$ cat src/rtl/mem_arb_pkg.sv
// mem_arb_pkg: shared types and constants for the two-requester memory arbiter.
//   state_e      arbiter FSM states (IDLE/ACCESS/WAIT/RESP)
//   MODE_READ    value of mem.mode that reads (and never writes)
//   MODE_WRITE   value of mem.mode that commits data_in at the clock edge
//   REQ_R0/R1    requester indices into the 2-bit request/response vectors
package mem_arb_pkg;

    typedef enum logic [1:0] {
        IDLE   = 2'd0,
        ACCESS = 2'd1,
        WAIT   = 2'd2,
        RESP   = 2'd3
    } state_e;

    localparam logic MODE_READ  = 1'b1;
    localparam logic MODE_WRITE = 1'b0;

    localparam int REQ_R0 = 0;
    localparam int REQ_R1 = 1;

    // Index of the single set bit of a two-requester grant vector.
    function automatic logic grant_idx(input logic [1:0] grant);
        return grant[REQ_R1];
    endfunction

endpackage

$ cat src/rtl/mem_arb_pick.sv
// mem_arb_pick: combinational winner selection between the two requesters.
//   req_valid  in   2  request pending per requester
//   last_grant in   1  requester that won the previous handshake
//   grant      out  2  one-hot winner, all zero when nobody is requesting
// Macro MEM_ARB_RR_EN selects round-robin on ties; without it r0 always wins
// ties and last_grant is ignored.
module mem_arb_pick
    import mem_arb_pkg::*;
(
    input  logic [1:0] req_valid,
    input  logic       last_grant,
    output logic [1:0] grant
);

`ifdef MEM_ARB_RR_EN
    always_comb begin
        grant = req_valid;
        if (req_valid == 2'b11) begin
            // Tie: the requester that did not win last time goes next.
            grant = (last_grant == 1'(REQ_R1)) ? 2'b01 : 2'b10;
        end
    end
`else
    logic unused_last_grant;
    assign unused_last_grant = last_grant;

    always_comb begin
        grant = 2'b00;
        if (req_valid[REQ_R0]) begin
            grant = 2'b01;
        end else if (req_valid[REQ_R1]) begin
            grant = 2'b10;
        end
    end
`endif

endmodule

$ cat src/rtl/mem_arbiter.sv
// mem_arbiter: shares one single-port memory between two requesters, one
// transaction in flight at a time.
//   clk, rst_n     rising-edge clock, asynchronous active-low reset
//   req_valid/ready/we/addr/wdata   per-requester request channel
//   resp_valid     one-cycle completion pulse per requester
//   resp_rdata     read data (shared), valid with resp_valid, held otherwise
//   mem_addr/mem_data_in/mem_mode/mem_data_out   memory port (mode 1=read)
//   dbg_state      current FSM state, for observation only
// Handshake: a request is taken in the cycle where req_valid[i] & req_ready[i]
// are both high. req_ready is only ever raised in IDLE, for the single winner,
// so a requester may withdraw valid at any time without losing anything.
// Tie resolution is set by MEM_ARB_RR_EN inside mem_arb_pick.
module mem_arbiter
    import mem_arb_pkg::*;
#(
    parameter int AW     = 8,
    parameter int DW     = 32,
    parameter int RD_LAT = 1
) (
    input  logic            clk,
    input  logic            rst_n,
    input  logic [1:0]      req_valid,
    output logic [1:0]      req_ready,
    input  logic [1:0]      req_we,
    input  logic [2*AW-1:0] req_addr,
    input  logic [2*DW-1:0] req_wdata,
    output logic [1:0]      resp_valid,
    output logic [DW-1:0]   resp_rdata,
    output logic [AW-1:0]   mem_addr,
    output logic [DW-1:0]   mem_data_in,
    output logic            mem_mode,
    input  logic [DW-1:0]   mem_data_out,
    output logic [1:0]      dbg_state
);

    // Reload value for the read-latency counter; WAIT ends when it hits 0.
    localparam logic [1:0] LAT_INIT = (RD_LAT > 0) ? 2'(RD_LAT - 1) : 2'd0;

    state_e          state_q, state_d;
    logic [1:0]      lat_cnt_q, lat_cnt_d;
    logic            owner_q, owner_d;
    logic            last_grant_q, last_grant_d;
    logic            we_q, we_d;
    logic [AW-1:0]   addr_q, addr_d;
    logic [DW-1:0]   wdata_q, wdata_d;
    logic [DW-1:0]   rdata_q, rdata_d;
    logic [1:0]      grant;
    logic            sel;

    mem_arb_pick u_pick (
        .req_valid  (req_valid),
        .last_grant (last_grant_q),
        .grant      (grant)
    );

    assign sel = grant_idx(grant);

    // State register and datapath latches.
    always_ff @(posedge clk or negedge rst_n) begin
        if (!rst_n) begin
            state_q      <= IDLE;
            lat_cnt_q    <= 2'd0;
            owner_q      <= 1'b0;
            last_grant_q <= 1'b1;
            we_q         <= 1'b0;
            addr_q       <= '0;
            wdata_q      <= '0;
            rdata_q      <= '0;
        end else begin
            state_q      <= state_d;
            lat_cnt_q    <= lat_cnt_d;
            owner_q      <= owner_d;
            last_grant_q <= last_grant_d;
            we_q         <= we_d;
            addr_q       <= addr_d;
            wdata_q      <= wdata_d;
            rdata_q      <= rdata_d;
        end
    end

    // Next-state and latch updates.
    always_comb begin
        state_d      = state_q;
        lat_cnt_d    = lat_cnt_q;
        owner_d      = owner_q;
        last_grant_d = last_grant_q;
        we_d         = we_q;
        addr_d       = addr_q;
        wdata_d      = wdata_q;
        rdata_d      = rdata_q;
        case (state_q)
            IDLE: begin
                // grant is non-zero only for a valid requester, and in IDLE
                // req_ready equals grant, so this is exactly the handshake.
                if (|grant) begin
                    owner_d      = sel;
                    last_grant_d = sel;
                    we_d         = sel ? req_we[REQ_R1] : req_we[REQ_R0];
                    addr_d       = sel ? req_addr[REQ_R1*AW +: AW]
                                       : req_addr[REQ_R0*AW +: AW];
                    wdata_d      = sel ? req_wdata[REQ_R1*DW +: DW]
                                       : req_wdata[REQ_R0*DW +: DW];
                    state_d      = ACCESS;
                end
            end
            ACCESS: begin
                if (we_q) begin
                    state_d = RESP;
                end else if (RD_LAT == 0) begin
                    rdata_d = mem_data_out;
                    state_d = RESP;
                end else begin
                    lat_cnt_d = LAT_INIT;
                    state_d   = WAIT;
                end
            end
            WAIT: begin
                if (lat_cnt_q == 2'd0) begin
                    rdata_d = mem_data_out;
                    state_d = RESP;
                end else begin
                    lat_cnt_d = lat_cnt_q - 2'd1;
                end
            end
            RESP: begin
                state_d = IDLE;
            end
            default: begin
                state_d = IDLE;
            end
        endcase
    end

    // Outputs. mem_mode is forced to read everywhere except ACCESS so the
    // memory can never see a write outside the one intended cycle.
    always_comb begin
        req_ready  = 2'b00;
        resp_valid = 2'b00;
        mem_mode   = MODE_READ;
        case (state_q)
            IDLE: begin
                // Gated by rst_n so nothing looks accepted while reset is held.
                if (rst_n) begin
                    req_ready = grant;
                end
            end
            ACCESS: begin
                mem_mode = we_q ? MODE_WRITE : MODE_READ;
            end
            RESP: begin
                resp_valid[owner_q] = 1'b1;
            end
            default: begin
            end
        endcase
    end

    assign mem_addr    = addr_q;
    assign mem_data_in = wdata_q;
    assign resp_rdata  = rdata_q;
    assign dbg_state   = state_q;

endmodule

$ cat config.mk
export PLATFORM = ihp-sg13g2
export DESIGN_NAME = mem_arbiter
export DESIGN_NICKNAME = d
export VERILOG_FILES = /design/src/rtl/mem_arb_pkg.sv /design/src/rtl/mem_arb_pick.sv /design/src/rtl/mem_arbiter.sv
export SDC_FILE = /design/constraint.sdc
export NUM_CORES = 1
export LEC_CHECK = 0
export ABC_AREA = 1
export CAP_MARGIN = 20
export CORE_ASPECT_RATIO = 1.5
export CORE_MARGIN = 20
export CORE_UTILIZATION = 40
export CTS_BUF_LIST = sg13g2_buf_16
export CTS_CLUSTER_SIZE = 7
export DETAILED_ROUTE_END_ITERATION = 10
export DONT_BUFFER_PORTS = 1
export PLACE_DENSITY = 0.54
export SLEW_MARGIN = 20
export SYNTH_ARGS = -nofsm -noshare
export SYNTH_HDL_FRONTEND = slang
export SYNTH_SLANG_ARGS = --single-unit
$ cat constraint.sdc
create_clock -name clk -period 1 [get_ports clk]
set_clock_uncertainty 0.05 [all_clocks]
set_input_delay 0.1 -clock clk [delete_from_list [all_inputs] [get_ports clk]]
set_output_delay 0.1 -clock clk [all_outputs]
set_load 0.05 [all_outputs]
* Word-level counts from Yosys, hierarchy flattened
Index checks and enable logic that the tools add are counted.
** Storage, ports and cells
- Bits in registers :: 78
- Bits of input ports :: 118
- Output and inout port bits :: 79
- Logic and storage cells :: 45
** Cells by class
- Add/sub/neg operators :: 1
- Magnitude comparators :: 2
- Equality and inequality tests :: 7
- Multiplexer cells :: 19
- Reduce and logical (&&, ||, !) cells :: 9
** Operator list (count)
- $mux W32 :: 1
- $mux W2 :: 9
- $mux W8 :: 1
- $ne A2 B2 Y1 const B :: 4
- $pmux W2 S4 :: 1
- $reduce_and A2 Y1 :: 3
- $mux W1 :: 5
- $eq A2 B2 Y1 const B :: 2
- $logic_not A2 Y1 :: 2
- $pmux W2 S2 :: 1
- $reduce_and A3 Y1 :: 1
- $eq A2 B1 Y1 const B :: 1
- $lt A1 B2 Y1 const B :: 1
- $reduce_bool A2 Y1 :: 1
- $reduce_or A2 Y1 :: 1
- $sub A2 B1 Y2 const B :: 1
- $demux W1 S1 :: 1
- $ge A1 B1 Y1 const B :: 1
- $logic_and A1 B1 Y1 :: 1

* Logic depth before layout (Yosys ltp)
Gate-level depths: netlist of run 1.
- Word-level depth :: 5
- Mapped depth :: 9
- Depth with buffers taken out :: 6

* Modules after synthesis
Synthesis of run 1 repeated with hierarchy kept, for this count alone.
** Unflattened totals
- Cell total of the unflattened synthesis :: 485
- Area, all modules :: 7535.2 µm²
** By module, submodules not included
- mem_arbiter :: instances 1, cells an instance 482, area each 7509.8 µm², sequential area each 3870.1 µm²
- mem_arb_pick :: instances 1, cells an instance 3, area each 25.4 µm², sequential area each 0.0 µm²

* Worst setup path before layout of run 1
OpenSTA, ideal clock, no wires.
- Path type :: flip-flop to flip-flop
- Start point :: reg state_q[0], in the netlist dbg_state[0]
- End point :: reg state_q[0], in the netlist dbg_state[0]
- Setup time :: 121 ps
- Arrival time :: 1052 ps
- Data required time :: 829 ps
- Slack :: -222 ps
- Stages on the path, launching flop included :: 4
- Path buffers :: 0
- Clock period less this slack :: 1222 ps
- Cell sequence :: dfrbpq_1 nand3_1 nand2_1 nor2b_1
** Between the ends
- Longest elaborated chain between the ends :: 3
- Elaborated cells between the ends (all ways) :: 8
- Those cells by class :: 5 x eq/ne; 1 x mux; 2 x reduce/logical
** Ends and longest elaborated chain
- start: declaration :: line mem_arbiter.sv:39 : state_e state_q, state_d;
- start signal: assignment :: line mem_arbiter.sv:70 : state_q <= state_d;
- $eq A2 B2 Y1 or $logic_not A2 Y1 (tied branches) :: line mem_arbiter.sv:91 : case (state_q)
- $ne A2 B2 Y1 (no source line)
- $reduce_and A2 Y1 (no source line)
Several ways; a longest one is shown, not always the timed one.
A chain may end at the register's enable or synchronous reset.

* Worst setup path in the final report of run 1
- Start point :: reg state_q[0], in the netlist dbg_state[0]
- End point :: out req_ready[1]
** Between the ends
- Longest elaborated chain between the ends :: 2
** Ends and longest elaborated chain
- $logic_not A2 Y1 :: line mem_arbiter.sv:140 : case (state_q)
- $mux W2 :: line mem_arbiter.sv:140
- end: declaration :: line mem_arbiter.sv:23 : output logic [1:0] req_ready,
Every way passes these cells.

==> flow_summary.ini, run 1 <==
[status]
status = finished, violations left
violations = negative hold slack, max-fanout violations

[critical_path]
worst_ep_required_time_ns = 0.85
slowest_stage = dfrbpq_2
crit_path_max_fanout = 5
max_stage_delay_ns = 0.20
worstPathArrival_ns = 0.81
crit_type = reg2out
critPathCaptureType = output pin
worst_setup_path_start_kind = flop
crit_top_cell = buf_8
path_cells = buf_8, inv_4, nand2_2, nor3_2, buf_8

[place]
dp_cells = 577
placed_area_um2 = 8360
hpwl_mm = 13.9
portBuffers = 0
place_congestion = 0.594

[layout]
layout.cells.non_filler = 672
regArea_um2 = 3820
num_antenna_cells = 0
nNetsFinal = 777
final_area_um2 = 10300
final_core_util_pct = 54.1
areaGrowthSynthToFinish_pct = 30.1
multiInputGateArea_um2 = 3220
drive_above_1_share_pct = 32.9
fillCellCount = 1043

[sta]
drv_fanout = 1
relSlewSlack_pct = 89.9
whs_ns = -0.0441
tightest_slew_ns = 0.253
final_hold_viol_count = 28
min_period_ns = 0.963
tns_ns = 0
finalSetupViolations = 0
min_period_over_period_pct = 96.3
report.final.slew_viol_count = 0
fmax_mhz = 1040
rsz0062_at_grt = yes

[synth]
synth.most_common_cell = nand2_2
syn_avg_cell_area_um2 = 16.3
ys_ff_latch = 78
syn_area_um2 = 7900
seq_area_frac_synth_pct = 48.3
synth-main-ff-cell = dfrbpq_1
yosys_warnings = 1
yosys.area.top_type_share_pct = 48.3
ys_types = 20
synth_common_cells = nand2_2 (158), nand2_1 (90), dfrbpq_1 (78), nand3_1 (44), inv_1 (36)
synthTopCellsByArea = dfrbpq_1 (48%), nand2_2 (22%), nand2_1 (8.3%)
synthesis.nets = 603
yosys.area.top_type = dfrbpq_1
syn_inst = 485

[routing]
drc_errors = 0
dr.pass1.iters = 4
wirelength_mm = 18.7
drt_iter0_markers = 150
ant_nets = 0
routedWlPerCell_um = 27.8
via_count = 3611
viasPerCell = 5.37

[pwr]
power.leakage_nw = 634
ir_worst_vdd_uv = 25400
cellPowerDensity_nw_per_um2 = 1590
p_total_mw = 16.3

[die]
die_area_um2 = 32800
rows = 44
fp.dieH_um = 212
nWellTaps = 0
io-pin-count = 197
initial_core_util_pct = 41.6
dieWidth_um = 155
core_um2 = 19000

[clock_network]
clk_latency_ns = 0.22
cts_buffers = 17
cts-root-buf = buf_16
cts.htree.levels = 4
cts_num_sinks = 78
tritoncts = done
clockBufferDepth = 2
clk_pin_slew_ns = 0.02

[grt]
grt_max_degree = 77
grt_pass1_wl_mm = 28.0
track_usage_pct = 7.77
grt_pass1_vias = 3872
grt-ovfl-total = 0
antenna_found_initial = 0

[min_path]
holdCritPathClass = in2async

[run]
maxCapViolCount = 0
==> flip-flops by register name, indices dropped and copies added (netlist names) <==
signal	cells
dbg_state	2
resp_rdata	32
mem_addr	8
we_q	1
mem_data_in	32
owner_q	1
lat_cnt_q	2
==> critical path, delay by kind of cell (launching register included) <==
kind | cells | cell delay (ns)
buf+inv | 3 | 0.23
flops | 1 | 0.20
simple gates | 2 | 0.18
==> through the flow <==
step           setup WS (ns)  hold slack, ns
2_1_floorplan         -0.116           0.147
3_3_place_gp          0.0717           0.164
3_5_place_dp          0.0121           0.166
4_1_cts             -0.00560        0.000626
5_1_grt              -0.0293         0.00447
6_report              0.0367         -0.0441
==> cell families (layout without fill, tap and decap cells) <==
logic type	after synthesis	in the layout	share of synthesized area [%]
simple gates	304	304	36.5
flops	78	78	48.3
compound gates	34	34	3.90
buf+inv	69	256	11.2
==> placed cells by master (no fill, tap or decap) <==
cell type / n
buf_2: 8
buf_16: 17
nor2_2: 3
inv_16: 1
inv_2: 2
nand3_1: 44
nor2b_1: 3
dlygate4sd3_1: 61
dfrbpq_1: 76
nand2_2: 160
nor3_1: 1
o21ai_1: 34
inv_1: 50
nor2b_2: 1
dfrbpq_2: 2
and2_1: 1
buf_1: 92
nor3_2: 2
inv_4: 2
nor2_1: 1
buf_4: 17
nand2_1: 88
buf_8: 6
==> layout make-up <==
class	instances	share of cell area, %
clock buffer	17	7.50
clock inverter	15	0.794
inverter	40	2.54
multi-input combinational	338	31.3
sequential	78	37.2
timing repair buffer	184	20.7
==> where the power goes <==
group	switching, mW	total (mW)	internal (mW)
sequential	0.467	6.73	6.26
clock	1.07	3.57	2.49
combinational	4.25	6.03	1.78
total	5.79	16.3	10.5
==> metal layers <==
layer	global-route usage, %	part of all wire [%]	wire length [um]	vias to the layer above
Metal3	12.2	45	8440	57
Metal4	0	1.9	357	0
Metal5	0	0	0	-
Metal1	-	-	-	1920
Metal2	19.7	53	9880	1634
==> final timing paths <==
path / startpoint / end / slack, ns / cells past startpoint
setup / recovery: dbg_state[0] / req_ready[1] / 0.04 / 5
hold / removal: rst_n / mem_addr[7] / -0.04 / 0
setup reg to reg: dbg_state[1] / resp_rdata[17] / 0.07 / 6
hold reg to reg: resp_rdata[4] / resp_rdata[4] / 0.23 / 2
max in group asynchronous: rst_n / mem_data_in[27] / 0.50 / 1
min in group clk: req_addr[0] / mem_addr[0] / 0.01 / 4
==> what timing repair did <==
item	in CTS	in global routing
endpoints found under the hold margin	56	6
pin swaps	2	1
setup endpoints to repair	5	29
hold buffers	55	6
setup buffers	3	0
resized for setup	8	9
Note: power is estimated with default switching activity, not from simulation.
==> run 2, diff against run 1 <==
- CAP_MARGIN: 20 -> 10
- CORE_MARGIN: 20 -> default
- clock period: 1 -> 1.1 ns (I/O delays scaled with it)
==> run 2 against run 1 <==
The flow still finishes with violations (negative hold slack, max-fanout violations). Final area decreased by 7.7%. Sequential share of layout area rose by 3.1 points. Clock power decreased by 9.0%. Global-route usage shrank 0.16 points. Flip-flop and latch count unchanged. Critical path depth down 2. Routed wire length fell by 7.6%. Combinational power fell by 47%. First-iteration DRC count is 18% lower. Highest routed layer unchanged.
==> flow_summary.ini, run 2 (synthesis results as in run 1) <==
[status]
status = finished, violations left
violations = negative hold slack, max-fanout violations

[critical_path]
path_cells = dlygate4sd3_1, buf_1, buf_2
critPathCaptureType = async pin
slowest_stage = dlygate4sd3_1
worst_ep_required_time_ns = 1.11
max_stage_delay_ns = 0.46
worst_setup_path_start_kind = primary input
crit_path_max_fanout = 64
worstPathArrival_ns = 1.04
crit_type = in2async

[layout]
final_area_um2 = 9490
nNetsFinal = 705
drive_above_1_share_pct = 34.7
layout_commonest_cell = nand2_2
final_cell_mix = nand2_2 (159), nand2_1 (89), dfrbpq_1 (77), inv_1 (51), buf_1 (47)
areaGrowthSynthToFinish_pct = 20.0
num_antenna_cells = 0

[place]
hpwl_mm = 13.0
portBuffers = 0
placed_area_um2 = 7900
place_congestion = 0.603

[pwr]
cellPowerDensity_nw_per_um2 = 1500
ir_worst_vdd_uv = 33100
power.leakage_nw = 700

[sta]
relSlewSlack_pct = 89.4
fmax_mhz = 966
tightest_slew_ns = 0.267
drv_fanout = 1
min_period_over_period_pct = 94.1
finalSetupViolations = 0
tns_ns = 0
whs_ns = -0.0248
final_hold_viol_count = 62
min_period_ns = 1.04
rsz0062_at_grt = no
report.final.slew_viol_count = 0

[grt]
grt_pass1_wl_mm = 25.9
grt_max_degree = 65
track_usage_pct = 7.61
grt-ovfl-total = 0
grt_pass1_vias = 3590
antenna_found_initial = 0

[die]
dieWidth_um = 150
io-pin-count = 197
rows = 45
initial_core_util_pct = 40.7
core_um2 = 19400
fp.dieH_um = 207
nWellTaps = 0
die_area_um2 = 31000

[routing]
drc_errors = 0
dr.pass1.iters = 4
via_count = 3306
viasPerCell = 5.51
wirelength_mm = 17.3
routedWlPerCell_um = 28.8
ant_nets = 0
drt_iter0_markers = 123

[clock_network]
cts.htree.levels = 4
clk_latency_ns = 0.21
clk_pin_slew_ns = 0.02
tritoncts = done
cts_buffers = 17
cts-root-buf = buf_16
cts_num_sinks = 78
clockBufferDepth = 2

[run]
maxCapViolCount = 0

[min_path]
holdCritPathClass = in2async
-- run 2: changes by cell type in the layout (fill, tap and decap cells not counted), sizes merged --
| cell | previous run | this run |
|---|---|---|
| dlygate4sd3 | 61 | 42 |
| buf | 140 | 87 |
-- run 2: path summary, 6_finish.rpt --
check / start / end / slack (ns) / cells past startpoint
max in group clk: dbg_state[0] / req_ready[0] / 0.07 / 5
worst min-delay path: rst_n / mem_data_in[22] / -0.02 / 0
min in group clk: req_wdata[26] / mem_data_in[26] / 0.02 / 4
worst max-delay path: rst_n / mem_addr[3] / 0.06 / 3
worst min register to register: mem_data_in[2] / mem_data_in[2] / 0.24 / 2
worst max register to register: dbg_state[1] / mem_data_in[16] / 0.10 / 6
-- run 2: what timing repair did --
item / CTS / global route
cloned: 0 / 0
endpoints found under the hold margin: 57 / 0
hold buffers: 42 / 0
resized for setup: 2 / 4
setup endpoints to repair: 3 / 15
pin swaps: 0 / 2
setup buffers: 0 / 2
-- run 2: worst max-delay path: cells and delay by family --
family,cells,cell delay [ns]
buffers and inverters,3,0.92
-- run 2: metrics by stage --
| step | util [%] | instances | worst slack (ns) | power [mW] |
|---|---|---|---|---|
| 2_1_floorplan | - | 485 | -0.0160 | 10.4 |
| 4_1_cts | 48.6 | 596 | 0.0459 | 14.3 |
| 3_5_place_dp | 40.6 | 522 | 0.0543 | 10.9 |
| 5_1_grt | 48.8 | 600 | 0.00156 | 14.9 |
| 6_report | 48.8 | 600 | 0.0644 | 14.2 |
| 3_3_place_gp | 40.6 | 522 | 0.0918 | 10.8 |
-- run 2: cell type report --
| cell class | count | area, um2 |
|---|---|---|
| inverter | 40 | 256 |
| timing repair buffer | 112 | 1350 |
| clock inverter | 15 | 81.6 |
| fill | 1110 | 9940 |
| multi-input combinational | 338 | 3210 |
| clock buffer | 17 | 771 |
| sequential | 78 | 3820 |
-- run 2: per-layer routing --
layer	vias to the layer above	GRT usage, %	wire length (um)
Metal1	1779	-	-
Metal3	30	11.8	7660
Metal2	1497	19.3	9370
Metal5	-	0	0
Metal4	0	0.102	230
-- run 2: report_power, final --
group          total (mW)  switching, mW  internal (mW)
combinational        3.22           2.07           1.15
sequential           7.75           2.05           5.70
clock                3.25          0.981           2.27
total                14.2           5.10           9.12
